This design was run with modified .lib files in place of the original ASAP7 PDK's. Gate delays, capacitances and power were changed (see the excerpt below), so these are not the results of the original ASAP7. The PDK's .lef, .gds and wire RC files are unchanged.

<file path="src/rtl/bounded_updown_counter.sv">
// -----------------------------------------------------------------------------
// bounded_updown_counter
//   Up/down counter with a runtime step size, inclusive lower/upper limits and
//   four end-of-range behaviours: wrap, saturate, bounce (ping-pong) and
//   one-shot. It also provides a synchronous clear, a clamped parallel load,
//   a terminal-count pulse, a held one-shot done flag and a sticky overshoot
//   flag. It is the shared timebase/sequencer primitive for PWM, scan and
//   timer blocks.
//
// Ports
//   clk         in   1       clock, rising edge
//   reset       in   1       asynchronous reset, active-low
//   clr_i       in   1       sync clear: count<=lo, direction<=up, done/ovf<=0
//   load_i      in   1       sync load of load_val_i clamped to [lo_i,hi_i]
//   load_val_i  in   WIDTH   parallel load value
//   en_i        in   1       step enable (0 = pause, count holds)
//   dir_i       in   1       1=up, 0=down; ignored in bounce mode
//   mode_i      in   2       00 wrap, 01 saturate, 10 bounce, 11 one-shot
//   step_i      in   STEP_W  unsigned step magnitude
//   lo_i, hi_i  in   WIDTH   inclusive limits, lo_i<=hi_i expected
//   count_o     out  WIDTH   registered count
//   dir_out_o   out  1       registered effective direction
//   tc_o        out  1       registered pulse: a step reached the travel limit
//   done_o      out  1       one-shot finished (held until clr/load)
//   ovf_o       out  1       sticky: a step overshot a limit
//   cfg_err_o   out  1       combinational: lo_i > hi_i
// -----------------------------------------------------------------------------

// Protocol checker: invariants the counter must keep every cycle.
module bounded_updown_counter_chk #(
  parameter int unsigned WIDTH = 8
) (
  input logic             clk,
  input logic             reset,
  input logic             clr_i,
  input logic             load_i,
  input logic [WIDTH-1:0] lo_i,
  input logic [WIDTH-1:0] hi_i,
  input logic [WIDTH-1:0] count_o,
  input logic             tc_o,
  input logic             done_o,
  input logic             ovf_o,
  input logic             cfg_err_o
);

  // A clear lands on the lower limit with every flag cleared.
  a_clr: assert property (@(posedge clk) disable iff (!reset)
    clr_i |=> (count_o == $past(lo_i)) && !ovf_o && !done_o && !tc_o);

  // A load (without clear) drops done, tc and ovf.
  a_load: assert property (@(posedge clk) disable iff (!reset)
    (load_i && !clr_i) |=> !done_o && !tc_o && !ovf_o);

  // done and ovf only fall through clear, load or reset.
  a_done_held: assert property (@(posedge clk) disable iff (!reset)
    (done_o && !clr_i && !load_i) |=> done_o);
  a_ovf_sticky: assert property (@(posedge clk) disable iff (!reset)
    (ovf_o && !clr_i && !load_i) |=> ovf_o);

  // cfg_err mirrors the limit ordering and freezes stepping.
  a_cfg_err: assert property (@(posedge clk) disable iff (!reset)
    cfg_err_o == (lo_i > hi_i));
  a_cfg_freeze: assert property (@(posedge clk) disable iff (!reset)
    (cfg_err_o && !clr_i && !load_i) |=> !tc_o && $stable(count_o));

endmodule

module bounded_updown_counter #(
  parameter int unsigned WIDTH     = 8,
  parameter int unsigned STEP_W    = 4,
  parameter int unsigned RESET_VAL = 0
) (
  input  logic              clk,
  input  logic              reset,
  input  logic              clr_i,
  input  logic              load_i,
  input  logic [WIDTH-1:0]  load_val_i,
  input  logic              en_i,
  input  logic              dir_i,
  input  logic [1:0]        mode_i,
  input  logic [STEP_W-1:0] step_i,
  input  logic [WIDTH-1:0]  lo_i,
  input  logic [WIDTH-1:0]  hi_i,
  output logic [WIDTH-1:0]  count_o,
  output logic              dir_out_o,
  output logic              tc_o,
  output logic              done_o,
  output logic              ovf_o,
  output logic              cfg_err_o
);

  // Intermediates are wide enough that count+step and lo+step never wrap.
  localparam int unsigned EXT_W = WIDTH + STEP_W + 1;

  localparam logic [1:0] MODE_WRAP    = 2'b00;
  localparam logic [1:0] MODE_SAT     = 2'b01;
  localparam logic [1:0] MODE_BOUNCE  = 2'b10;
  localparam logic [1:0] MODE_ONESHOT = 2'b11;

  localparam logic [WIDTH-1:0] RESET_COUNT = WIDTH'(RESET_VAL);

  // State registers and their next-state values.
  logic [WIDTH-1:0] count_q, count_d;
  logic             dir_state_q, dir_state_d;
  logic             dir_out_q, dir_out_d;
  logic             tc_q, tc_d;
  logic             done_q, done_d;
  logic             ovf_q, ovf_d;

  // Combinational helpers.
  logic [EXT_W-1:0] count_x_s;
  logic [EXT_W-1:0] step_x_s;
  logic [EXT_W-1:0] lo_x_s;
  logic [EXT_W-1:0] hi_x_s;
  logic [EXT_W-1:0] sum_up_s;
  logic [EXT_W-1:0] lo_plus_s;
  logic [EXT_W-1:0] diff_dn_s;
  logic             up_eff_s;
  logic             over_up_s;
  logic             land_up_s;
  logic             over_dn_s;
  logic             land_dn_s;
  logic             over_s;
  logic             limit_hit_s;
  logic             step_ok_s;
  logic             cfg_err_s;
  logic [WIDTH-1:0] load_floor_s;
  logic [WIDTH-1:0] load_clamp_s;

  // Limit comparisons, step qualification and load clamping.
  always_comb begin
    count_x_s = EXT_W'(count_q);
    step_x_s  = EXT_W'(step_i);
    lo_x_s    = EXT_W'(lo_i);
    hi_x_s    = EXT_W'(hi_i);
    sum_up_s  = count_x_s + step_x_s;
    lo_plus_s = lo_x_s + step_x_s;
    // Only used when the down step does not overshoot, so it never underflows.
    diff_dn_s = count_x_s - step_x_s;

    over_up_s = (sum_up_s > hi_x_s);
    land_up_s = (sum_up_s == hi_x_s);
    over_dn_s = (count_x_s < lo_plus_s);
    land_dn_s = (count_x_s == lo_plus_s);

    cfg_err_s = (lo_i > hi_i);

    if (mode_i == MODE_BOUNCE) begin
      up_eff_s = dir_state_q;
    end else begin
      up_eff_s = dir_i;
    end

    if (up_eff_s) begin
      over_s      = over_up_s;
      limit_hit_s = over_up_s | land_up_s;
    end else begin
      over_s      = over_dn_s;
      limit_hit_s = over_dn_s | land_dn_s;
    end

    step_ok_s = en_i & ~done_q & ~cfg_err_s & (step_i != {STEP_W{1'b0}});

    // min(max(load_val, lo), hi)
    if (load_val_i < lo_i) begin
      load_floor_s = lo_i;
    end else begin
      load_floor_s = load_val_i;
    end
    if (load_floor_s > hi_i) begin
      load_clamp_s = hi_i;
    end else begin
      load_clamp_s = load_floor_s;
    end
  end

  // Next-state selection: clear, then load, then a qualified step, else hold.
  always_comb begin
    count_d     = count_q;
    dir_state_d = dir_state_q;
    done_d      = done_q;
    ovf_d       = ovf_q;
    tc_d        = 1'b0;

    if (clr_i) begin
      count_d     = lo_i;
      dir_state_d = 1'b1;
      done_d      = 1'b0;
      ovf_d       = 1'b0;
    end else if (load_i) begin
      count_d = load_clamp_s;
      done_d  = 1'b0;
      ovf_d   = 1'b0;
    end else if (step_ok_s) begin
      tc_d  = limit_hit_s;
      ovf_d = ovf_q | over_s;

      if (!limit_hit_s) begin
        if (up_eff_s) begin
          count_d = sum_up_s[WIDTH-1:0];
        end else begin
          count_d = diff_dn_s[WIDTH-1:0];
        end
      end else if (over_s && (mode_i == MODE_WRAP)) begin
        // Wrap restarts at the opposite limit; any remainder is dropped.
        if (up_eff_s) begin
          count_d = lo_i;
        end else begin
          count_d = hi_i;
        end
      end else begin
        if (up_eff_s) begin
          count_d = hi_i;
        end else begin
          count_d = lo_i;
        end
      end

      case (mode_i)
        MODE_BOUNCE: begin
          if (limit_hit_s) begin
            dir_state_d = ~up_eff_s;
          end else begin
            dir_state_d = dir_state_q;
          end
        end
        MODE_ONESHOT: begin
          if (limit_hit_s) begin
            done_d = 1'b1;
          end else begin
            done_d = done_q;
          end
        end
        MODE_WRAP, MODE_SAT: begin
          dir_state_d = dir_state_q;
        end
        default: begin
          dir_state_d = dir_state_q;
        end
      endcase
    end else begin
      count_d = count_q;
    end

    // Report the direction that will govern the next step.
    if (mode_i == MODE_BOUNCE) begin
      dir_out_d = dir_state_d;
    end else begin
      dir_out_d = dir_i;
    end
  end

  // Counter state with asynchronous active-low reset.
  always_ff @(posedge clk or negedge reset) begin
    if (!reset) begin
      count_q     <= RESET_COUNT;
      dir_state_q <= 1'b1;
      dir_out_q   <= 1'b1;
      tc_q        <= 1'b0;
      done_q      <= 1'b0;
      ovf_q       <= 1'b0;
    end else begin
      count_q     <= count_d;
      dir_state_q <= dir_state_d;
      dir_out_q   <= dir_out_d;
      tc_q        <= tc_d;
      done_q      <= done_d;
      ovf_q       <= ovf_d;
    end
  end

  assign count_o   = count_q;
  assign dir_out_o = dir_out_q;
  assign tc_o      = tc_q;
  assign done_o    = done_q;
  assign ovf_o     = ovf_q;
  assign cfg_err_o = cfg_err_s;

  bounded_updown_counter_chk #(
    .WIDTH (WIDTH)
  ) u_chk (
    .clk       (clk),
    .reset     (reset),
    .clr_i     (clr_i),
    .load_i    (load_i),
    .lo_i      (lo_i),
    .hi_i      (hi_i),
    .count_o   (count_q),
    .tc_o      (tc_q),
    .done_o    (done_q),
    .ovf_o     (ovf_q),
    .cfg_err_o (cfg_err_s)
  );

endmodule
</file>
<file path="config.mk">
export PLATFORM = asap7
export DESIGN_NAME = bounded_updown_counter
export DESIGN_NICKNAME = d
export VERILOG_FILES = /design/src/rtl/bounded_updown_counter.sv
export SDC_FILE = /design/constraint.sdc
export NUM_CORES = 1
export LEC_CHECK = 0
export ABC_AREA = 1
export BC_NLDM_LIB_FILES = /design/modified/asap7sc7p5t_AO_RVT_FF_nldm_211120.lib /design/modified/asap7sc7p5t_INVBUF_RVT_FF_nldm_220122.lib /design/modified/asap7sc7p5t_OA_RVT_FF_nldm_211120.lib /design/modified/asap7sc7p5t_SIMPLE_RVT_FF_nldm_211120.lib /design/modified/asap7sc7p5t_SEQ_RVT_FF_nldm_220123.lib
export BUFFER_PORTS_ARGS = -buffer_cell BUFx2_ASAP7_75t_R
export CAP_MARGIN = 15
export CORE_MARGIN = 2
export CORE_UTILIZATION = 55
export CORNER = BC
export CTS_CLUSTER_DIAMETER = 50
export DETAILED_ROUTE_END_ITERATION = 12
export PLACE_DENSITY_LB_ADDON = 0.25
export SYNTH_ARGS = -nofsm -noshare
export SYNTH_HDL_FRONTEND = slang
export SYNTH_SLANG_ARGS = --single-unit
</file>
<file path="constraint.sdc">
# times in ps, capacitances in fF
create_clock -name clk -period 630 [get_ports clk]
set_input_delay 63 -clock clk [delete_from_list [all_inputs] [get_ports clk]]
set_output_delay 63 -clock clk [all_outputs]
set_load 2 [all_outputs]
</file>
<file path="asap7_excerpts/config.mk">
# From asap7/config.mk (excerpt)
# The design's config.mk overrides what is set with ?=.
export DONT_USE_CELLS          = *x1p*_ASAP7* *xp*_ASAP7*
export DONT_USE_CELLS          += SDF* ICG*
export MIN_ROUTING_LAYER       ?= M2
export MIN_CLK_ROUTING_LAYER   ?= M4
export MAX_ROUTING_LAYER       ?= M7
</file>
<file path="asap7_excerpts/tech.lef">
# From asap7/lef/asap7_tech_1x_201209.lef (excerpt)
LAYER M1
  TYPE ROUTING ;
  DIRECTION VERTICAL ;
  PITCH 0.036 ;
  WIDTH 0.018 ;
END M1
LAYER M2
  TYPE ROUTING ;
  DIRECTION HORIZONTAL ;
  WIDTH 0.018 ;
  PITCH 0.045 0.036 ;
END M2
LAYER M3
  TYPE ROUTING ;
  DIRECTION VERTICAL ;
  PITCH 0.036 ;
  WIDTH 0.018 ;
END M3
LAYER M4
  TYPE ROUTING ;
  DIRECTION HORIZONTAL ;
  PITCH 0.048 ;
  WIDTH 0.024 ;
END M4
LAYER M5
  TYPE ROUTING ;
  DIRECTION VERTICAL ;
  PITCH 0.048 ;
  WIDTH 0.024 ;
END M5
LAYER M6
  TYPE ROUTING ;
  DIRECTION HORIZONTAL ;
  PITCH 0.064 ;
  WIDTH 0.032 ;
END M6
LAYER M7
  TYPE ROUTING ;
  DIRECTION VERTICAL ;
  PITCH 0.064 ;
  WIDTH 0.032 ;
  TYPE ROUTING ;
  DIRECTION VERTICAL ;
END M7
# From asap7/lef/asap7sc7p5t_28_R_1x_220121a.lef (excerpt)
SITE asap7sc7p5t
  CLASS CORE ;
  SIZE 0.054 BY 0.270 ;
END asap7sc7p5t
</file>
<file path="asap7_excerpts/setRC.tcl">
# From asap7/setRC.tcl (excerpt)
# Resistance in kohm and capacitance in fF, per um of wire. Final timing uses extracted values instead.
set_layer_rc -layer M2 -resistance 4.62311E-02 -capacitance 1.84542E-01
set_layer_rc -layer M3 -resistance 3.63251E-02 -capacitance 1.53955E-01
set_layer_rc -layer M4 -resistance 2.03083E-02 -capacitance 1.89434E-01
set_layer_rc -layer M5 -resistance 1.93005E-02 -capacitance 1.71593E-01
set_layer_rc -layer M6 -resistance 1.18619E-02 -capacitance 1.76146E-01
set_layer_rc -layer M7 -resistance 1.25311E-02 -capacitance 1.47030E-01
set_wire_rc -signal -resistance 3.23151E-02 -capacitance 1.73323E-01
set_wire_rc -clock -resistance 5.13971E-02 -capacitance 1.44549E-01
</file>
<file path="asap7_excerpts/modified/cells.lib">
/* modified .lib (not the original values) */
/* An excerpt, not the whole library; the values are the modified ones that the flow read. Cells:
   for some kinds of gate, the type with the most total area after synthesis of run 1. It also
   covers part of the worst setup path after synthesis of run 1. Delay tables are given for some
   arcs of that path, cut to the rows and columns near its slews and loads. Where several tables fit
   an arc's edges, the slowest sets its delay; tables that set no delay on this path are left out.
   The other tables are samples, cut to their first index points. Units and nominal conditions, the
   same in each file, are given once. Other cells, attributes and tables are omitted. */
/* /design/modified/asap7sc7p5t_AO_RVT_FF_nldm_211120.lib (modified) */
library (asap7sc7p5t_AO_RVT_FF_nldm_211120) {
  delay_model : table_lookup;
  capacitive_load_unit (1,ff);
  leakage_power_unit : "1pW";
  time_unit : "1ps";
  voltage_unit : "1V";
  nom_voltage : 0.77;
  lu_table_template (delay_template_7x7_x1) {
    variable_1 : input_net_transition;
    variable_2 : total_output_net_capacitance;
  }
  cell (AO21x1_ASAP7_75t_R) {
    area : 0.08748;
    leakage_power () {
      value : 53.3098;
    }
    pin (Y) {
      direction : output;
      function : "(A1 * A2) + (B)";
      timing () {
        related_pin : "A1";
        timing_sense : positive_unate;
        timing_type : combinational;
        cell_rise (delay_template_7x7_x1) {
          index_1 ("5, 10");
          index_2 ("0.72, 1.44, 2.88");
          values ( \
            "16.9816, 20.1143, 25.7255", \
            "18.1907, 21.3286, 26.9324" \
          );
        }
      }
    }
    pin (A1) {
      direction : input;
      capacitance : 0.651008;
    }
    pin (A2) {
      direction : input;
      capacitance : 0.665882;
    }
    pin (B) {
      direction : input;
      capacitance : 0.666186;
    }
  }
}
/* /design/modified/asap7sc7p5t_INVBUF_RVT_FF_nldm_220122.lib (modified) */
library (asap7sc7p5t_INVBUF_RVT_FF_nldm_211120) {
  lu_table_template (delay_template_7x7_x1) {
    variable_1 : input_net_transition;
    variable_2 : total_output_net_capacitance;
  }
  cell (BUFx6f_ASAP7_75t_R) {
    area : 0.1458;
    leakage_power () {
      value : 172.214;
    }
    pin (Y) {
      direction : output;
      function : "A";
      timing () {
        related_pin : "A";
        timing_sense : positive_unate;
        timing_type : combinational;
        cell_rise (delay_template_7x7_x1) {
          index_1 ("5, 10");
          index_2 ("2.88, 5.76, 11.52");
          values ( \
            "13.9745, 16.0979, 19.7697", \
            "15.944, 18.0566, 21.6966" \
          );
        }
      }
    }
    pin (A) {
      direction : input;
      capacitance : 1.13319;
    }
  }
  cell (INVx1_ASAP7_75t_R) {
    area : 0.04374;
    leakage_power () {
      value : 16.3081;
    }
    pin (Y) {
      direction : output;
      function : "!A";
      timing () {
        related_pin : "A";
        timing_sense : negative_unate;
        timing_type : combinational;
        cell_fall (delay_template_7x7_x1) {
          index_1 ("20, 40, 80");
          index_2 ("5.76, 11.52");
          values ( \
            "34.6362, 56.1297", \
            "44.4173, 66.6782", \
            "58.0718, 86.447" \
          );
        }
      }
    }
    pin (A) {
      direction : input;
      capacitance : 0.840971;
    }
  }
}
/* /design/modified/asap7sc7p5t_OA_RVT_FF_nldm_211120.lib (modified) */
library (asap7sc7p5t_OA_RVT_FF_nldm_211120) {
  lu_table_template (delay_template_7x7_x1) {
    variable_1 : input_net_transition;
    variable_2 : total_output_net_capacitance;
  }
  cell (OAI21x1_ASAP7_75t_R) {
    area : 0.11664;
    leakage_power () {
      value : 51.2818;
    }
    pin (Y) {
      direction : output;
      function : "(!A1 * !A2) + (!B)";
      timing () {
        related_pin : "A2";
        timing_sense : negative_unate;
        timing_type : combinational;
        cell_rise (delay_template_7x7_x1) {
          index_1 ("5, 10");
          index_2 ("0.72, 1.44, 2.88");
          values ( \
            "10.5953, 13.2056, 18.3398", \
            "12.2277, 14.8751, 20.0321" \
          );
        }
      }
    }
    pin (A1) {
      direction : input;
      capacitance : 0.991368;
    }
    pin (A2) {
      direction : input;
      capacitance : 0.863136;
    }
    pin (B) {
      direction : input;
      capacitance : 1.10311;
    }
  }
}
/* /design/modified/asap7sc7p5t_SIMPLE_RVT_FF_nldm_211120.lib (modified) */
library (asap7sc7p5t_SIMPLE_RVT_FF_nldm_250407) {
  lu_table_template (delay_template_7x7) {
    variable_1 : input_net_transition;
    variable_2 : total_output_net_capacitance;
  }
  power_lut_template (power_template_7x7) {
    variable_1 : input_transition_time;
    variable_2 : total_output_net_capacitance;
  }
  cell (AND2x2_ASAP7_75t_R) {
    area : 0.08748;
    cell_leakage_power : 45.6947;
    leakage_power () {
      value : 45.6947;
    }
    pin (Y) {
      direction : output;
      function : "(A * B)";
      timing () {
        related_pin : "A";
        timing_sense : positive_unate;
        timing_type : combinational;
        cell_rise (delay_template_7x7) {
          index_1 ("5, 10, 20");
          index_2 ("1.44, 2.88");
          values ( \
            "18.3248, 21.4625", \
            "19.5479, 22.6826", \
            "21.7308, 24.8821" \
          );
        }
      }
    }
    pin (A) {
      direction : input;
      capacitance : 0.531595;
    }
    pin (B) {
      direction : input;
      capacitance : 0.54239;
    }
  }
  cell (FAx1_ASAP7_75t_R) {
    area : 0.20412;
    cell_leakage_power : 107.618;
    leakage_power () {
      value : 107.618;
    }
    pin (CON) {
      direction : output;
      function : "(!A * !B) + (!A * !CI) + (!B * !CI)";
    }
    pin (SN) {
      direction : output;
      function : "(A * B * !CI) + (A * !B * CI) + (!A * B * CI) + (!A * !B * !CI)";
      timing () {
        related_pin : "CI";
        timing_sense : positive_unate;
        timing_type : combinational;
        when : "(!A * B)";
        cell_fall (delay_template_7x7) {
          index_1 ("20, 40, 80");
          index_2 ("1.44, 2.88, 5.76");
          values ( \
            "65.6781, 95.6314, 154.782", \
            "75.2478, 105.834, 165.246", \
            "90.5459, 124.448, 186.066" \
          );
        }
      }
    }
    pin (A) {
      direction : input;
      capacitance : 2.18631;
    }
    pin (B) {
      direction : input;
      capacitance : 2.39892;
    }
    pin (CI) {
      direction : input;
      capacitance : 1.76688;
    }
  }
  cell (NAND2x1_ASAP7_75t_R) {
    area : 0.08748;
    cell_leakage_power : 38.7021;
    leakage_power () {
      value : 38.7021;
    }
    pin (Y) {
      direction : output;
      function : "(!A) + (!B)";
      timing () {
        related_pin : "B";
        timing_sense : negative_unate;
        timing_type : combinational;
        cell_rise (delay_template_7x7) {
          index_1 ("5, 10, 20, 40");
          index_2 ("0.72, 1.44");
          values ( \
            "6.16731, 8.22897", \
            "7.72583, 9.81723", \
            "9.94574, 12.7116", \
            "13.1964, 16.8201" \
          );
        }
      }
      internal_power () {
        related_pin : "B";
        rise_power (power_template_7x7) {
          index_1 ("5, 10");
          index_2 ("0.72, 1.44, 2.88");
          values ( \
            "0.32633, 0.356784, 0.384649", \
            "0.297632, 0.324054, 0.354787" \
          );
        }
      }
    }
    pin (A) {
      direction : input;
      capacitance : 1.06819;
    }
    pin (B) {
      direction : input;
      capacitance : 1.06974;
    }
  }
  cell (NOR2x1_ASAP7_75t_R) {
    area : 0.08748;
    cell_leakage_power : 31.6523;
    leakage_power () {
      value : 31.6523;
    }
    pin (Y) {
      direction : output;
      function : "(!A * !B)";
      internal_power () {
        related_pin : "B";
        rise_power (power_template_7x7) {
          index_1 ("5, 10, 20");
          index_2 ("0.72, 1.44");
          values ( \
            "0.96741, 0.989767", \
            "0.942553, 0.961094", \
            "0.938161, 0.947568" \
          );
        }
      }
    }
    pin (A) {
      direction : input;
      capacitance : 0.871552;
    }
    pin (B) {
      direction : input;
      capacitance : 0.883352;
    }
  }
  cell (NOR2x2_ASAP7_75t_R) {
    area : 0.1458;
    pin (Y) {
      direction : output;
      function : "(!A * !B)";
      timing () {
        related_pin : "B";
        timing_sense : negative_unate;
        timing_type : combinational;
        cell_rise (delay_template_7x7) {
          index_1 ("20, 40");
          index_2 ("2.88, 5.76");
          values ( \
            "10.9547, 15.0514", \
            "13.8746, 19.2374" \
          );
        }
      }
    }
    pin (A) {
      direction : input;
      capacitance : 1.68665;
    }
    pin (B) {
      direction : input;
      capacitance : 1.78126;
    }
  }
  cell (OR3x1_ASAP7_75t_R) {
    area : 0.08748;
    pin (Y) {
      direction : output;
      function : "(A) + (B) + (C)";
      timing () {
        related_pin : "B";
        timing_sense : positive_unate;
        timing_type : combinational;
        cell_fall (delay_template_7x7) {
          index_1 ("40, 80");
          index_2 ("0.72, 1.44");
          values ( \
            "43.1392, 47.5213", \
            "52.202, 56.7986" \
          );
        }
      }
    }
    pin (A) {
      direction : input;
      capacitance : 0.666769;
    }
    pin (B) {
      direction : input;
      capacitance : 0.625451;
    }
    pin (C) {
      direction : input;
      capacitance : 0.659193;
    }
  }
  cell (OR4x1_ASAP7_75t_R) {
    area : 0.10206;
    cell_leakage_power : 33.4621;
    leakage_power () {
      value : 33.4621;
    }
    pin (Y) {
      direction : output;
      function : "(A) + (B) + (C) + (D)";
    }
    pin (A) {
      direction : input;
      capacitance : 0.670069;
    }
    pin (B) {
      direction : input;
      capacitance : 0.625918;
    }
    pin (C) {
      direction : input;
      capacitance : 0.624581;
    }
    pin (D) {
      direction : input;
      capacitance : 0.643052;
    }
  }
  cell (TIEHIx1_ASAP7_75t_R) {
    area : 0.04374;
    cell_leakage_power : 0.544853;
    leakage_power () {
      value : 0.544853;
    }
    pin (H) {
      direction : output;
      function : "1";
    }
  }
  cell (XNOR2x2_ASAP7_75t_R) {
    area : 0.16038;
    cell_leakage_power : 89.5317;
    leakage_power () {
      value : 89.5317;
    }
    pin (Y) {
      direction : output;
      function : "(A * B) + (!A * !B)";
      timing () {
        related_pin : "A";
        timing_sense : non_unate;
        timing_type : combinational;
        cell_rise (delay_template_7x7) {
          index_1 ("5, 10");
          index_2 ("1.44, 2.88, 5.76");
          values ( \
            "25.9191, 28.7534, 33.8419", \
            "27.3634, 30.2044, 35.2878" \
          );
        }
      }
    }
    pin (A) {
      direction : input;
      capacitance : 0.865792;
    }
    pin (B) {
      direction : input;
      capacitance : 0.811472;
    }
  }
}
/* /design/modified/asap7sc7p5t_SEQ_RVT_FF_nldm_220123.lib (modified) */
library (asap7sc7p5t_SEQ_RVT_FF_nldm_220123) {
  lu_table_template (delay_template_7x7) {
    variable_1 : input_net_transition;
    variable_2 : total_output_net_capacitance;
  }
  power_lut_template (passive_power_template_7x1) {
    variable_1 : input_transition_time;
  }
  cell (DFFASRHQNx1_ASAP7_75t_R) {
    area : 0.37908;
    leakage_power () {
      value : 108.682;
    }
    pin (QN) {
      direction : output;
      function : "IQN";
      timing () {
        related_pin : "CLK";
        timing_sense : non_unate;
        timing_type : rising_edge;
        cell_rise (delay_template_7x7) {
          index_1 ("5, 10");
          index_2 ("1.44, 2.88, 5.76, 11.52");
          values ( \
            "41.2853, 47.2315, 57.1031, 73.8953", \
            "42.841, 48.7901, 58.6596, 75.4896" \
          );
        }
      }
    }
    pin (CLK) {
      direction : input;
      capacitance : 0.523278;
      internal_power () {
        when : "(!D * !RESETN * !SETN * !QN)";
        rise_power (passive_power_template_7x1) {
          index_1 ("5, 10, 20");
          values ( \
            "0.54189, 0.534049, 0.526455" \
          );
        }
      }
    }
    pin (D) {
      direction : input;
      capacitance : 0.648366;
    }
    pin (RESETN) {
      direction : input;
      capacitance : 0.835025;
    }
    pin (SETN) {
      direction : input;
      capacitance : 1.21104;
    }
    ff (IQN,IQNN) {
      clear : "!SETN";
      clocked_on : "CLK";
      next_state : "!D";
      preset : "!RESETN";
    }
  }
}
</file>
# results with the modified .lib
# [Word-level counts from Yosys, hierarchy flattened]
# Index checks and enable logic that the tools add are counted.
[totals] wordCells=64 out_inout_bits=13 ff_bits=13 input_bits=36
[classes] n_reduce_logical=7 n_addsub=3 n_mux=30 n_eq_ne=4 n_bitwise=9 order_cmp=5
[op_table] operator="$mux W8" count=10
[op_table] operator="$mux W1" count=20
[op_table] operator="$add A8 B4 Y9" count=2
[op_table] operator="$gt A8 B8 Y1" count=2
[op_table] operator="$eq A8 B9 Y1" count=1
[op_table] operator="$eq A9 B8 Y1" count=1
[op_table] operator="$gt A9 B8 Y1" count=1
[op_table] operator="$lt A8 B9 Y1" count=1
[op_table] operator="$reduce_bool A3 Y1" count=3
[op_table] operator="$lt A8 B8 Y1" count=1
[op_table] operator="$sub A8 B4 Y8" count=1
[op_table] operator="$eq A2 B2 Y1 const B" count=2
[op_table] operator="$reduce_bool A4 Y1" count=1
[op_table] operator="$and A1 B1 Y1" count=3
[op_table] operator="$not A1 Y1" count=3
[op_table] operator="$or A1 B1 Y1" count=3
[op_table] operator="$reduce_and A3 Y1" count=1
[op_table] operator="$logic_not A2 Y1" count=1
[op_table] operator="$logic_and A1 B1 Y1" count=1

# [Logic depth before layout (Yosys ltp)]
# Gate-level depths: netlist of run 1.
[logic_depth] word_depth=10 mapped_depth=27 depth_no_buf=26

# [Worst setup path after synthesis of run 1]
# Ideal clock, no wire load.
[synth_timing] path_kind="register -> register" startpoint="reg count_q[1] (netlist: count_o[1])" endpoint="reg count_q[1] (netlist: count_o[1])" t_required_ps=614.6 arrival_time_ps=515.5 stages_incl_launch_ff=23 setup_time_ps=15.4 slack_ps=99.2 path_buffers=0 synth_period_minus_slack_ps=530.8 path_cell_list="DFFASRHQNx1 -> INVx1 -> FAx1 -> NOR3x1 -> NOR2x2 -> NOR3x2 -> FAx1 -> OR3x1 -> NOR3x1 -> NAND2x1 -> OAI21x1 -> NOR2x1 -> NOR2x2 -> NOR2x1 -> NOR2x2 -> NOR2x2 -> NOR2x1 -> NOR3x1 -> NOR2x1 -> NOR2x1 -> NAND2x1 -> NAND2x1 -> NAND2x1"
[synth_between] elab_chain_cells=9 elab_cells_between_ends=17 classes_between="add/sub (2); order compare (2); eq/ne (2); mux (8); bitwise (2); reduce/logical (1)"
[synth_lines] item="start: declaration" line_no="103" text="logic [WIDTH-1:0] count_q, count_d;"
[synth_lines] item="start signal: assignment" line_no="263" text="count_q <= count_d;"
[synth_lines] item="$add A8 B4 Y9" line_no="136" text="sum_up_s = count_x_s + step_x_s;"
[synth_lines] item="$gt A9 B8 Y1" line_no="141" text="over_up_s = (sum_up_s > hi_x_s);"
[synth_lines] item="$mux W1" line_no="154" text="if (up_eff_s) begin"
[synth_lines] item="$logic_and A1 B1 Y1" line_no="204" text="end else if (over_s && (mode_i == MODE_WRAP)) begin"
[synth_lines] item="$mux W8" line_no="204"
[synth_lines] item="$mux W8 (*)" line_no="198" text="if (!limit_hit_s) begin"
[synth_lines] item="$mux W8 (*)" line_no="194" text="end else if (step_ok_s) begin"
[synth_lines] item="$mux W8 (*)" line_no="190" text="end else if (load_i) begin"
[synth_lines] item="$mux W8 (*)" line_no="185" text="if (clr_i) begin"
# Mark *: on every way between the ends. The rest lies on a longest branch, timed or not. The select of a mux whose other input is x is not followed.
# A chain may end at the register's enable or synchronous reset.

# [Final worst setup path of run 1]
# Ends and elaborated chain as after synthesis.

# [Use of the excerpt's cells after synthesis of run 1]
[synth_cells_by_type] cell="NOR2x1" count=166 area_um2=14.522
[synth_cells_by_type] cell="NAND2x1" count=69 area_um2=6.036
[synth_cells_by_type] cell="DFFASRHQNx1" count=13 area_um2=4.928
[synth_cells_by_type] cell="NOR2x2" count=26 area_um2=3.791
[synth_cells_by_type] cell="INVx1" count=51 area_um2=2.231
[synth_cells_by_type] cell="OAI21x1" count=17 area_um2=1.983
[synth_cells_by_type] cell="AO21x1" count=21 area_um2=1.837
[synth_cells_by_type] cell="FAx1" count=7 area_um2=1.429
[synth_cells_by_type] cell="XNOR2x2" count=5 area_um2=0.802
[synth_cells_by_type] cell="BUFx6f" count=5 area_um2=0.729
[synth_cells_by_type] cell="AND2x2" count=8 area_um2=0.700
[synth_cells_by_type] cell="OR4x1" count=1 area_um2=0.102
[synth_cells_by_type] cell="OR3x1" count=1 area_um2=0.087
[synth_cells_by_type] cell="TIEHIx1" count=1 area_um2=0.044
[synth_cells_by_type] cell="other types (24)" count=146 area_um2=20.222
[synth_cells_by_type] cell="total" count=537 area_um2=59.443

# [Worst setup path after synthesis of run 1, arc by arc]
# Ideal clock, no wire load.
[synth_path_start] path_kind="register -> register" launch_clock_arrival_ps=0.0
[synth_path_arcs] cell="DFFASRHQNx1" pins="CLK->QN" edges="rise->rise" in_slew_ps=0.0 load_cap_fF=5.57 arc_delay_ps=54.9
[synth_path_arcs] cell="INVx1" pins="A->Y" edges="rise->fall" in_slew_ps=43.6 load_cap_fF=6.32 arc_delay_ps=47.9
[synth_path_arcs] cell="FAx1" pins="B->CON" edges="fall->rise" in_slew_ps=63.1 load_cap_fF=1.91 arc_delay_ps=61.0
[synth_path_arcs] cell="NOR3x1" pins="C->Y" edges="rise->fall" in_slew_ps=78.7 load_cap_fF=2.92 arc_delay_ps=30.2
[synth_path_arcs] cell="NOR2x2" pins="B->Y" edges="fall->rise" in_slew_ps=33.9 load_cap_fF=4.98 arc_delay_ps=16.6
[synth_path_arcs] cell="NOR3x2" pins="A->Y" edges="rise->fall" in_slew_ps=22.0 load_cap_fF=5.38 arc_delay_ps=15.3
[synth_path_arcs] cell="FAx1" pins="CI->SN" edges="fall->fall" in_slew_ps=25.6 load_cap_fF=2.34 arc_delay_ps=87.2
[synth_path_arcs] cell="OR3x1" pins="B->Y" edges="fall->fall" in_slew_ps=73.0 load_cap_fF=1.09 arc_delay_ps=52.9
[synth_path_arcs] cell="NOR3x1" pins="C->Y" edges="fall->rise" in_slew_ps=19.5 load_cap_fF=1.07 arc_delay_ps=11.2
[synth_path_arcs] cell="NAND2x1" pins="B->Y" edges="rise->fall" in_slew_ps=12.7 load_cap_fF=0.86 arc_delay_ps=6.9
[synth_path_arcs] cell="OAI21x1" pins="A2->Y" edges="fall->rise" in_slew_ps=8.5 load_cap_fF=0.88 arc_delay_ps=12.3
[synth_path_arcs] cell="NOR2x1" pins="B->Y" edges="rise->fall" in_slew_ps=19.7 load_cap_fF=1.69 arc_delay_ps=11.0
[synth_path_arcs] cell="NOR2x2" pins="A->Y" edges="fall->rise" in_slew_ps=12.9 load_cap_fF=4.25 arc_delay_ps=11.3
[synth_path_arcs] cell="NOR2x1" pins="B->Y" edges="rise->fall" in_slew_ps=16.1 load_cap_fF=2.66 arc_delay_ps=12.6
[synth_path_arcs] cell="NOR2x2" pins="B->Y" edges="fall->rise" in_slew_ps=20.3 load_cap_fF=2.93 arc_delay_ps=11.1
[synth_path_arcs] cell="NOR2x2" pins="B->Y" edges="rise->fall" in_slew_ps=16.4 load_cap_fF=7.43 arc_delay_ps=15.1
[synth_path_arcs] cell="NOR2x1" pins="B->Y" edges="fall->rise" in_slew_ps=23.4 load_cap_fF=1.15 arc_delay_ps=10.2
[synth_path_arcs] cell="NOR3x1" pins="A->Y" edges="rise->fall" in_slew_ps=13.2 load_cap_fF=0.88 arc_delay_ps=8.3
[synth_path_arcs] cell="NOR2x1" pins="B->Y" edges="fall->rise" in_slew_ps=13.9 load_cap_fF=0.88 arc_delay_ps=7.8
[synth_path_arcs] cell="NOR2x1" pins="B->Y" edges="rise->fall" in_slew_ps=9.9 load_cap_fF=1.07 arc_delay_ps=7.3
[synth_path_arcs] cell="NAND2x1" pins="B->Y" edges="fall->rise" in_slew_ps=13.6 load_cap_fF=1.07 arc_delay_ps=9.6
[synth_path_arcs] cell="NAND2x1" pins="B->Y" edges="rise->fall" in_slew_ps=12.0 load_cap_fF=1.07 arc_delay_ps=7.4
[synth_path_arcs] cell="NAND2x1" pins="B->Y" edges="fall->rise" in_slew_ps=9.2 load_cap_fF=0.65 arc_delay_ps=7.3
[synth_capture] arrival_time_ps=515.5 t_required_ps=614.7 slack_ps=99.2

# results with the modified .lib
==> results of run 1 <==
[synth_stat cells (2+ instances only)]
library cell,count,area [µm²]
AND2x2,8,0.700
AND2x4,2,0.292
AND3x1,5,0.437
AO21x1,21,1.84
AO22x1,2,0.262
AOI21x1,5,0.583
BUFx2,8,0.583
BUFx3,7,0.612
BUFx4f,2,0.233
BUFx6f,5,0.729
DFFASRHQNx1,13,4.93
FAx1,7,1.43
INVx1,51,2.23
INVx2,9,0.525
MAJx2,2,0.262
NAND2x1,69,6.04
NAND2x2,4,0.583
NAND3x1,8,1.28
NOR2x1,166,14.5
NOR2x2,26,3.79
NOR3x1,61,9.78
NOR3x2,3,0.875
OA21x2,8,0.816
OAI21x1,17,1.98
OAI22x1,3,0.437
XNOR2x1,3,0.525
XNOR2x2,5,0.802
XOR2x1,3,0.525
XOR2x2,5,0.802
[area by class of cell]
type | instances | area (µm²)
tap | 74 | 2.16
inverter | 63 | 3.03
fill | 610 | 39.5
tie | 13 | 0.569
clock buffer | 4 | 0.321
timing repair buffer | 48 | 3.50
sequential | 13 | 4.93
multi-input combinational | 437 | 49.0
[path summary, 6_finish.rpt]
check	cells after the start	slack, ps	from	endpoint
hold reg to reg	1	46	dir_state_q$_DFF_PN1_	dir_state_q$_DFF_PN1_
setup reg to reg	22	48	count_o[1]$_DFFE_PN0P_	count_o[1]$_DFFE_PN0P_
max in group asynchronous	1	567	reset	dir_state_q$_DFF_PN1_
hold / removal	1	28	reset	done_o$_DFFE_PN0P_
setup / recovery	22	48	count_o[1]$_DFFE_PN0P_	count_o[1]$_DFFE_PN0P_
min in group clk	1	46	dir_state_q$_DFF_PN1_	dir_state_q$_DFF_PN1_
[sequential cells by signal (all words and copies together), names as in the netlist]
register,cells
count_o,8
ovf_o,1
dir_out_o,1
done_o,1
dir_state_q,1
tc_o,1
[logic make-up after synthesis]
group | after synthesis
other cells | 1
xor+xnor | 16
fa+ha+maj | 9
simple gates | 355
buf+inv | 86
compound gates | 57
flops | 13
[power groups by stage]
stage / clock network [mW] / logic (mW) / registers (mW)
2_1_floorplan: 0 / 0.254 / 0.0538
3_3_place_gp: 0 / 0.272 / 0.0587
3_5_place_dp: 0 / 0.274 / 0.0587
4_1_cts: 0.0237 / 0.275 / 0.0574
5_1_grt: 0.0247 / 0.286 / 0.0579
6_report: 0.0237 / 0.275 / 0.0574
[per-stage QoR]
| stage | setup slack (ps) | util (%) |
|---|---|---|
| final | 47.9 | 61.7 |
| after global routing | 21.1 | 61.7 |
| after CTS | 54.8 | 61.7 |
| after detailed placement | 57.6 | 61.3 |
| after global placement | 76.2 | 61.3 |
| after floorplan | 99.2 | - |
[worst register-to-register path, stage by stage (launching register included)]
cell,delay (ps)
DFFASRHQNx1,64
INVx1,46
FAx1,62
NOR3x1,32
NOR2x2,18
NOR3x2,17
FAx1,106
OR3x1,60
NOR3x1,12
NAND2x1,7
OAI21x1,13
NOR2x1,14
NOR2x2,13
NOR2x1,14
NOR2x2,12
NOR2x2,18
NOR2x1,12
NOR3x1,9
NOR2x1,9
NOR2x1,8
NAND2x1,11
NAND2x1,8
NAND2x1,8
[per-layer routing]
layer | GRT usage [%] | part of all wire [%] | up-vias
M3 | 15.4 | 50 | 219
M1 | - | - | 1714
M7 | 0 | 0 | -
M2 | 16.8 | 40 | 2315
M6 | 0 | 0 | 0
M5 | 1.38 | 2.9 | 0
M4 | 1.24 | 7.2 | 35
==> metrics.csv, run 1 <==
metric,value,unit
gp_congestion,0.592,
synthAdderAreaFrac,2.85,%
dp.cells,648,
grt_max_degree,17,
grt_usage,7.26,%
finalPower,0.356,mW
cpPeakStageDelay,105,ps
ys_async_sr_fraction,100,%
grt_pass1_vias,4081,
die_w,14.4,µm
grt_pass1_wl,2020,µm
crit_top_cell,NOR2x1,
path_clk_slew,27,ps
synthDistinctLibCells,38,
synthCells,537,
cp.arrival,613,ps
numPortBuffers,48,
io_pins,49,
synth_comb_area_leader,simple AND/OR/NAND/NOR gates,
crit_buf_inv,1,
synthSimpleGateAreaFrac,64.9,%
drcViolationCount,0,
die-area,207,µm²
dr.pass1.iters,4,
hold_ws,27.9,ps
post-route-period-util,92.4,%
synth_compound_area_share,10.2,%
antenna_cells,0,
final_common_cell,NOR2x1,
p_seq_share,16.1,%
dpl.hpwl,1100,µm
synth-xor-area-share,4.46,%
cts_resized,0,
dr_wl_m4,90,µm
cp_data_required_time,661,ps
hold_viol,0,
overflow,0,
wl_m2,506,µm
cts_buffers,3,
drv_cap,0,
crit_type,reg -> reg,
dpl_cell_area,63.2,µm²
combPwrFrac,77.2,%
clock_skew,3.36,ps
avgSynthCellArea,0.111,µm²
avgRoutedWirePerCell,1.93,µm
tritoncts,done,
p_leak,22.5,nW
cp_top_family,simple AND/OR/NAND/NOR gates,
finalCriticalPeriod,582,ps
nNetsFinal,622,
dr_wl_m3,623,µm
ys_warn_count,1,
detail_route.vias_per_cell,6.57,
worst_pin_slew,136,ps
h-tree-depth,1,
drtIter0Drc,56,
syn_to_final_growth,6.87,%
cts_setup_buffers,0,
ys_ff_latch,13,
core-area,103,µm²
max_freq,1.72,GHz
worst_setup_path_end_kind,flip-flop,
startpoint_type,flip-flop,
numClockSinks,13,
clk_latency,41,ps
ir_drop,2200,µV
rows,37,
rsz0062_at_grt,false,
die_h,14.4,µm
fin_area,63.5,µm²
drive_above_1_share,22.0,%
report.final.slew_viol_count,0,
path_max_fanout,8,
postRouteWirelength,1260,µm
max_slew_margin,57.5,%
final_cells,652,
netSwitchingFraction,45.4,%
status,"finished, final reports clean",
synth_area,59.4,µm²
initial_core_util,57.7,%
antenna_left,0,
switching_power,0.162,mW
tns,0,ps
layout_common_cells,"NOR2x1, NAND2x1, NOR3x1",
seq_area_frac_synth,8.29,%
clock_path_buffers,2,
cts-hold-fix-buffers,0,
setup_viol,0,
critPathSlowestCell,FAx1,
worstPathCellList,INVx1 -> FAx1 -> NOR3x1 -> NOR2x2 -> NOR3x2 -> FAx1 -> OR3x1 -> NOR3x1 -> NAND2x1 -> OAI21x1 -> NOR2x1 -> NOR2x2 -> NOR2x1 -> NOR2x2 -> NOR2x2 -> NOR2x1 -> NOR3x1 -> NOR2x1 -> NOR2x1 -> NAND2x1 -> NAND2x1 -> NAND2x1,
power.density,5600,nW/µm²
clkPwrFrac,6.7,%
synth_flop_cell,DFFASRHQNx1,
min_path_type,in -> async,
vias,4283,
p_int,0.194,mW
root_buffer,BUFx2,
Power figures use the tool's default switching activity.
==> inputs of run 2 (changes only) <==
--- a/config.mk
+++ b/config.mk
@@ -5,7 +5,6 @@
 export SDC_FILE = /design/constraint.sdc
 export NUM_CORES = 1
 export LEC_CHECK = 0
-export ABC_AREA = 1
 export BC_NLDM_LIB_FILES = /design/modified/asap7sc7p5t_AO_RVT_FF_nldm_211120.lib /design/modified/asap7sc7p5t_INVBUF_RVT_FF_nldm_220122.lib /design/modified/asap7sc7p5t_OA_RVT_FF_nldm_211120.lib /design/modified/asap7sc7p5t_SIMPLE_RVT_FF_nldm_211120.lib /design/modified/asap7sc7p5t_SEQ_RVT_FF_nldm_220123.lib
 export BUFFER_PORTS_ARGS = -buffer_cell BUFx2_ASAP7_75t_R
 export CAP_MARGIN = 15
# results with the modified .lib
==> run 2 against run 1 <==
Clock-buffer cell count unchanged. Flip-flop and latch count stayed put. Area after synthesis is 11% lower. Worst hold slack worse by 0.52 ps. Sequential share of layout area increased by 0.95 points. Critical endpoint is now count_o[0]$_DFFE_PN0P_. Final cell count shrank 13%. First-iteration DRC count up 130%.
==> metrics.csv, run 2 <==
metric,value,unit
dpl.hpwl,1080,µm
synth.area.top_cells,"DFFASRHQNx1, XNOR2x2, NAND2x1, AND2x2, OA21x2",
cts_buffers,3,
layout_common_cells,"BUFx2, INVx1, NAND2x1",
yosysMostFrequentCell,INVx1,
worst_setup_path_end_kind,flip-flop,
reg2reg_to,count_o[0]$_DFFE_PN0P_,
drive_above_1_share,43.5,%
cp_data_required_time,659,ps
final_common_cell,BUFx2,
post-route-period-util,98.5,%
reg2reg_depth,16,
avgSynthCellArea,0.115,µm²
clk_latency,41,ps
use_m2,18.5,%
nNetsFinal,540,
h-tree-depth,1,
ys_warn_count,1,
synth_top_area_share,9.35,%
synthCells,459,
setup_viol,0,
numClockSinks,13,
synth_area,52.7,µm²
rows,35,
dpl_cell_area,56.1,µm²
drtIter0Drc,126,
io_pins,49,
hold_ws,27.4,ps
worst_slack,9.33,ps
synth_top_cells_by_count,"INVx1, NAND2x1, AND2x2",
rsz0062_at_grt,false,
max_slew_margin,62.6,%
initial_core_util,57.4,%
vias,4612,
seq_area_frac_synth,9.35,%
cp.arrival,650,ps
p_leak,19.7,nW
drcViolationCount,0,
core-area,91.9,µm²
status,"finished, final reports clean",
crit_type,reg -> reg,
syn_to_final_growth,7.38,%
synth_largest_area_cell,DFFASRHQNx1,
critPathSlowestCell,AO221x1,
finalCriticalPeriod,621,ps
numPortBuffers,48,
grt_usage,7.97,%
postRouteWirelength,1330,µm
die_w,13.8,µm
fin_area,56.6,µm²
grt_pass1_vias,4009,
grt_max_degree,16,
overflow,0,
grt_pass1_wl,2050,µm
clock_skew,2.82,ps
crit_top_cell,AO221x1,
antenna_left,0,
root_buffer,BUFx2,
final_cells,566,
m3_usage,16.4,%
largest_reg_flops,8,
dp_slack,-2.93,ps
antenna_cells,0,
die_h,13.8,µm
setup.worst_path.end,count_o[0]$_DFFE_PN0P_,
synth_flop_cell,DFFASRHQNx1,
cp-startpoint,count_o[0]$_DFFE_PN0P_,
avgRoutedWirePerCell,2.34,µm
use_m4,1.76,%
path_clk_slew,26,ps
startpoint_type,flip-flop,
power.density,6700,nW/µm²
max_freq,1.61,GHz
cpPeakStageDelay,60,ps
ys_async_sr_fraction,100,%
tns,0,ps
worst_pin_slew,120,ps
hold_viol,0,
min_path_type,in -> async,
grt-busiest-layer,M2,
ys_ff_latch,13,
ir_drop,1960,µV
worstPathCellList,INVx2 -> AND2x2 -> FAx1 -> AO21x1 -> AO211x2 -> NOR2x1 -> FAx1 -> BUFx3 -> AO221x1 -> AO221x1 -> OR4x1 -> AO221x1 -> AO21x1 -> OA211x2 -> OA21x2 -> AOI221x1,
r2r_start,count_o[0]$_DFFE_PN0P_,
gp_congestion,0.613,
cts-hold-fix-buffers,0,
die-area,190,µm²
ff2ff_setup_slack,9,ps
path_max_fanout,9,
drv_cap,0,
tritoncts,done,
detail_route.vias_per_cell,8.15,
report.final.slew_viol_count,0,
dp.cells,561,
dr.pass1.iters,4,
synthDistinctLibCells,50,
clock_path_buffers,2,
[run 2: cell types whose count changed after synthesis, moves of 18 or more]
cell,change
NAND2x1,-33
NOR2x2,-26
AND2x2,+24
NOR2x1,-147
NOR3x1,-58
OA21x2,+18
[run 2: critical path: cells and delay by family, from the launching register on]
kind,cells,cell delay [ps]
AOI/OAI and AO/OA,9,316
adders and majority gates,2,99
and+or+nand+nor,3,88
DFF,1,52
buffers and inverters,2,49
[run 2: through the flow]
step,power (mW),util [%]
floorplan,0.322,-
global placement,0.350,61.1
detailed placement,0.353,61.1
CTS,0.375,61.5
global route,0.389,61.6
finish,0.379,61.6
[run 2: cell type report]
cell class / count / area (µm²)
sequential: 13 / 4.93
clock buffer: 4 / 0.321
multi-input combinational: 353 / 41.6
fill: 560 / 35.2
timing repair buffer: 60 / 4.55
tie: 13 / 0.569
tap: 70 / 2.04
inverter: 53 / 2.58
[run 2: what timing repair did]
action	in CTS	in global routing
endpoints found under the setup margin	0	8
setup buffers	0	1
resized for setup	0	1
[run 2: where the power goes]
part	switching [mW]	total (mW)	internal [mW]
Clock	0.0121	0.0240	0.0119
Sequential	0.0108	0.0604	0.0496
Combinational	0.121	0.295	0.174
Total	0.144	0.379	0.236
[run 2: logic make-up (layout without fill, tap and decap cells)]
kind of cell,count (synthesis),count (layout),share of synthesized area [%]
simple gates,155,155,27.4
flops,13,13,9.35
xor+xnor,25,25,7.61
buf+inv,92,117,11.7
compound gates,157,157,38.9
fa+ha+maj,16,16,4.95
other cells,1,13,0.0830
[run 2: layer usage]
layer | part of all wire [%] | wire length [µm] | vias to the layer above
M7 | 0 | 0 | -
M6 | 0 | 0 | 0
M5 | 2.9 | 39 | 0
M4 | 11 | 152 | 43
M3 | 49 | 644 | 383
M2 | 37 | 488 | 2493
M1 | - | - | 1693
[run 2: how the worst min path moves through the flow]
stage / to / slack (ps) / cells after the start
floorplan: dir_out_o$_DFF_PN1_ / 37 / 0
global placement: done_o$_DFFE_PN0P_ / 63 / 2
detailed placement: done_o$_DFFE_PN0P_ / 64 / 2
CTS: done_o$_DFFE_PN0P_ / 30 / 1
global route: done_o$_DFFE_PN0P_ / 28 / 1
finish: done_o$_DFFE_PN0P_ / 27 / 1
==> inputs of run 3 (changes only) <==
--- a/config.mk
+++ b/config.mk
@@ -6,14 +6,16 @@
 export NUM_CORES = 1
 export LEC_CHECK = 0
 export BC_NLDM_LIB_FILES = /design/modified/asap7sc7p5t_AO_RVT_FF_nldm_211120.lib /design/modified/asap7sc7p5t_INVBUF_RVT_FF_nldm_220122.lib /design/modified/asap7sc7p5t_OA_RVT_FF_nldm_211120.lib /design/modified/asap7sc7p5t_SIMPLE_RVT_FF_nldm_211120.lib /design/modified/asap7sc7p5t_SEQ_RVT_FF_nldm_220123.lib
-export BUFFER_PORTS_ARGS = -buffer_cell BUFx2_ASAP7_75t_R
 export CAP_MARGIN = 15
 export CORE_MARGIN = 2
 export CORE_UTILIZATION = 55
 export CORNER = BC
 export CTS_CLUSTER_DIAMETER = 50
 export DETAILED_ROUTE_END_ITERATION = 12
+export DONT_BUFFER_PORTS = 1
 export PLACE_DENSITY_LB_ADDON = 0.25
 export SYNTH_ARGS = -nofsm -noshare
 export SYNTH_HDL_FRONTEND = slang
+export SYNTH_HIERARCHICAL = 1
+export SYNTH_MINIMUM_KEEP_SIZE = 0
 export SYNTH_SLANG_ARGS = --single-unit
# results with the modified .lib
==> run 3 against run 2 <==
Area after synthesis is the same. Maximum frequency is essentially flat. Largest power group unchanged. Clock-buffer cell count shrank 1. Die area is the same. Largest cell class unchanged. Worst setup slack lost 0.24 ps. Critical endpoint is now count_o[6]$_DFFE_PN0P_.
==> metrics.csv, run 3 <==
metric,value,unit
grt_usage,8.10,%
die_w,13.8,µm
overflow,0,
fin_area,52.9,µm²
grt_pass1_wl,2050,µm
numClockSinks,13,
setup_viol,0,
worst_setup_path_end_kind,flip-flop,
grt_pass1_vias,3902,
ir_drop,1800,µV
initial_core_util,57.4,%
dp.cells,509,
critPathSlowestCell,FAx1,
reg2reg_depth,16,
h-tree-depth,1,
ff2ff_setup_slack,9,ps
drive_above_1_share,37.0,%
crit_type,reg -> reg,
reg2reg_to,count_o[6]$_DFFE_PN0P_,
min_path_type,in -> async,
synth_top_area_share,9.35,%
final_common_cell,INVx1,
syn_to_final_growth,0.277,%
p_leak,18.1,nW
clock_skew,3.00,ps
r2r_start,count_o[0]$_DFFE_PN0P_,
clock_path_buffers,2,
path_clk_slew,27,ps
drtIter0Drc,203,
synthCells,459,
final_cells,516,
die-area,190,µm²
finalCriticalPeriod,621,ps
ys_warn_count,32,
cts_buffers,3,
antenna_cells,0,
max_freq,1.61,GHz
seq_area_frac_synth,9.35,%
worstPathCellList,INVx2 -> AND2x2 -> FAx1 -> AO21x1 -> AO211x2 -> NOR2x1 -> FAx1 -> BUFx3 -> AO221x1 -> AO221x1 -> OR4x1 -> AO221x1 -> NAND2x1 -> AO21x1 -> AO221x1 -> OA31x2,
antenna_left,0,
hold_viol,0,
rows,35,
rsz0062_at_grt,false,
synthDistinctLibCells,50,
report.final.slew_viol_count,0,
synth_area,52.7,µm²
numPortBuffers,0,
avgSynthCellArea,0.115,µm²
tns,0,ps
dr.pass1.iters,4,
max_slew_margin,59.1,%
power.density,6700,nW/µm²
synth_flop_cell,DFFASRHQNx1,
worst_pin_slew,131,ps
startpoint_type,flip-flop,
layout_common_cells,"INVx1, NAND2x1, AND2x2",
ys_ff_latch,13,
cts_resized,0,
vias,4436,
cp_top_family,compound AO/OA/AOI/OAI gates,
clk_latency,41,ps
drcViolationCount,0,
postRouteWirelength,1330,µm
crit_top_cell,AO221x1,
tritoncts,done,
status,"finished, final reports clean",
io_pins,49,
dr_wl_m3,634,µm
cp.arrival,649,ps
path_max_fanout,9,
detail_route.vias_per_cell,8.60,
cp_data_required_time,658,ps
nNetsFinal,490,
dpl_cell_area,52.4,µm²
avgRoutedWirePerCell,2.57,µm
synth_largest_area_cell,DFFASRHQNx1,
dpl.hpwl,1080,µm
grt_max_degree,16,
yosysMostFrequentCell,INVx1,
crit_buf_inv,2,
utilization,57.6,%
ys_async_sr_fraction,100,%
drv_cap,0,
synth.area.top_cells,"DFFASRHQNx1, XNOR2x2, NAND2x1, AND2x2, OA21x2",
largest_reg_flops,8,
die_h,13.8,µm
gp_congestion,0.594,
dr_wl_m4,197,µm
post-route-period-util,98.6,%
routed.top_layer,M5,
cpPeakStageDelay,63,ps
root_buffer,BUFx2,
worst_slack,9.09,ps
dp_slack,19.6,ps
wl_m2,449,µm
core-area,91.9,µm²
synth_top_cells_by_count,"INVx1, NAND2x1, AND2x2",
-- run 3: worst max path at each step --
| stage | startpoint | end | slack (ps) | cells after the start |
|---|---|---|---|---|
| after detailed placement | step_i[0] | count_o[0]$_DFFE_PN0P_ | 20 | 14 |
| after floorplan | step_i[0] | count_o[2]$_DFFE_PN0P_ | 0.6 | 16 |
| final | count_o[0]$_DFFE_PN0P_ | count_o[6]$_DFFE_PN0P_ | 9 | 16 |
| after global placement | step_i[0] | count_o[4]$_DFFE_PN0P_ | 32 | 15 |
| after CTS | count_o[0]$_DFFE_PN0P_ | count_o[4]$_DFFE_PN0P_ | 15 | 16 |
| after global routing | count_o[0]$_DFFE_PN0P_ | count_o[6]$_DFFE_PN0P_ | 0.9 | 16 |
-- run 3: kinds of logic after synthesis --
| logic type | Yosys count | synth area share [%] |
|---|---|---|
| AO/OA/AOI/OAI | 157 | 38.9 |
| flip-flops | 13 | 9.35 |
| adder cells (fa/ha/maj) | 16 | 4.95 |
| XOR/XNOR | 25 | 7.61 |
| AND/OR/NAND/NOR | 155 | 27.4 |
| other | 1 | 0.0830 |
| buffers and inverters | 92 | 11.7 |
-- run 3: per-stage QoR --
stage               power, mW  hold WS, ps
floorplan               0.322         36.7
global placement        0.329         44.8
detailed placement      0.331         44.9
CTS                     0.351        0.147
global route            0.365         15.0
finish                  0.354         16.4
-- run 3: timing repair --
action                                  in CTS  in global routing
setup buffers                                0                  1
endpoints found under the hold margin        5                  8
endpoints found under the setup margin       0                  6
hold buffers                                 1                  1
-- run 3: worst reg2reg max path, stage delays in order (launching register included) --
cell         delay, ps
DFFASRHQNx1         52
INVx2               12
AND2x2              24
FAx1                37
AO21x1              37
AO211x2             43
NOR2x1              15
FAx1                63
BUFx3               29
AO221x1             31
AO221x1             33
OR4x1               46
AO221x1             59
NAND2x1             43
AO21x1              29
AO221x1             29
OA31x2              29
-- run 3: routing by layer --
metal	vias to the layer above	global-route usage, %
M7	-	0
M6	0	0
M5	0	1.66
M4	41	3.08
M3	385	16.5
M2	2417	17.9
M1	1593	-
-- run 3: power by group --
| part | internal, mW | switching (mW) |
|---|---|---|
| clock | 0.00821 | 0.0125 |
| sequential | 0.0496 | 0.0107 |
| combinational | 0.165 | 0.109 |
| total | 0.222 | 0.132 |
-- run 3: cell type report --
type | count | area (µm²)
multi-input combinational | 353 | 41.6
fill | 507 | 39.0
sequential | 13 | 4.93
inverter | 53 | 2.58
tap | 70 | 2.04
timing repair buffer | 10 | 0.904
tie | 13 | 0.569
clock buffer | 3 | 0.219
clock inverter | 1 | 0.0583
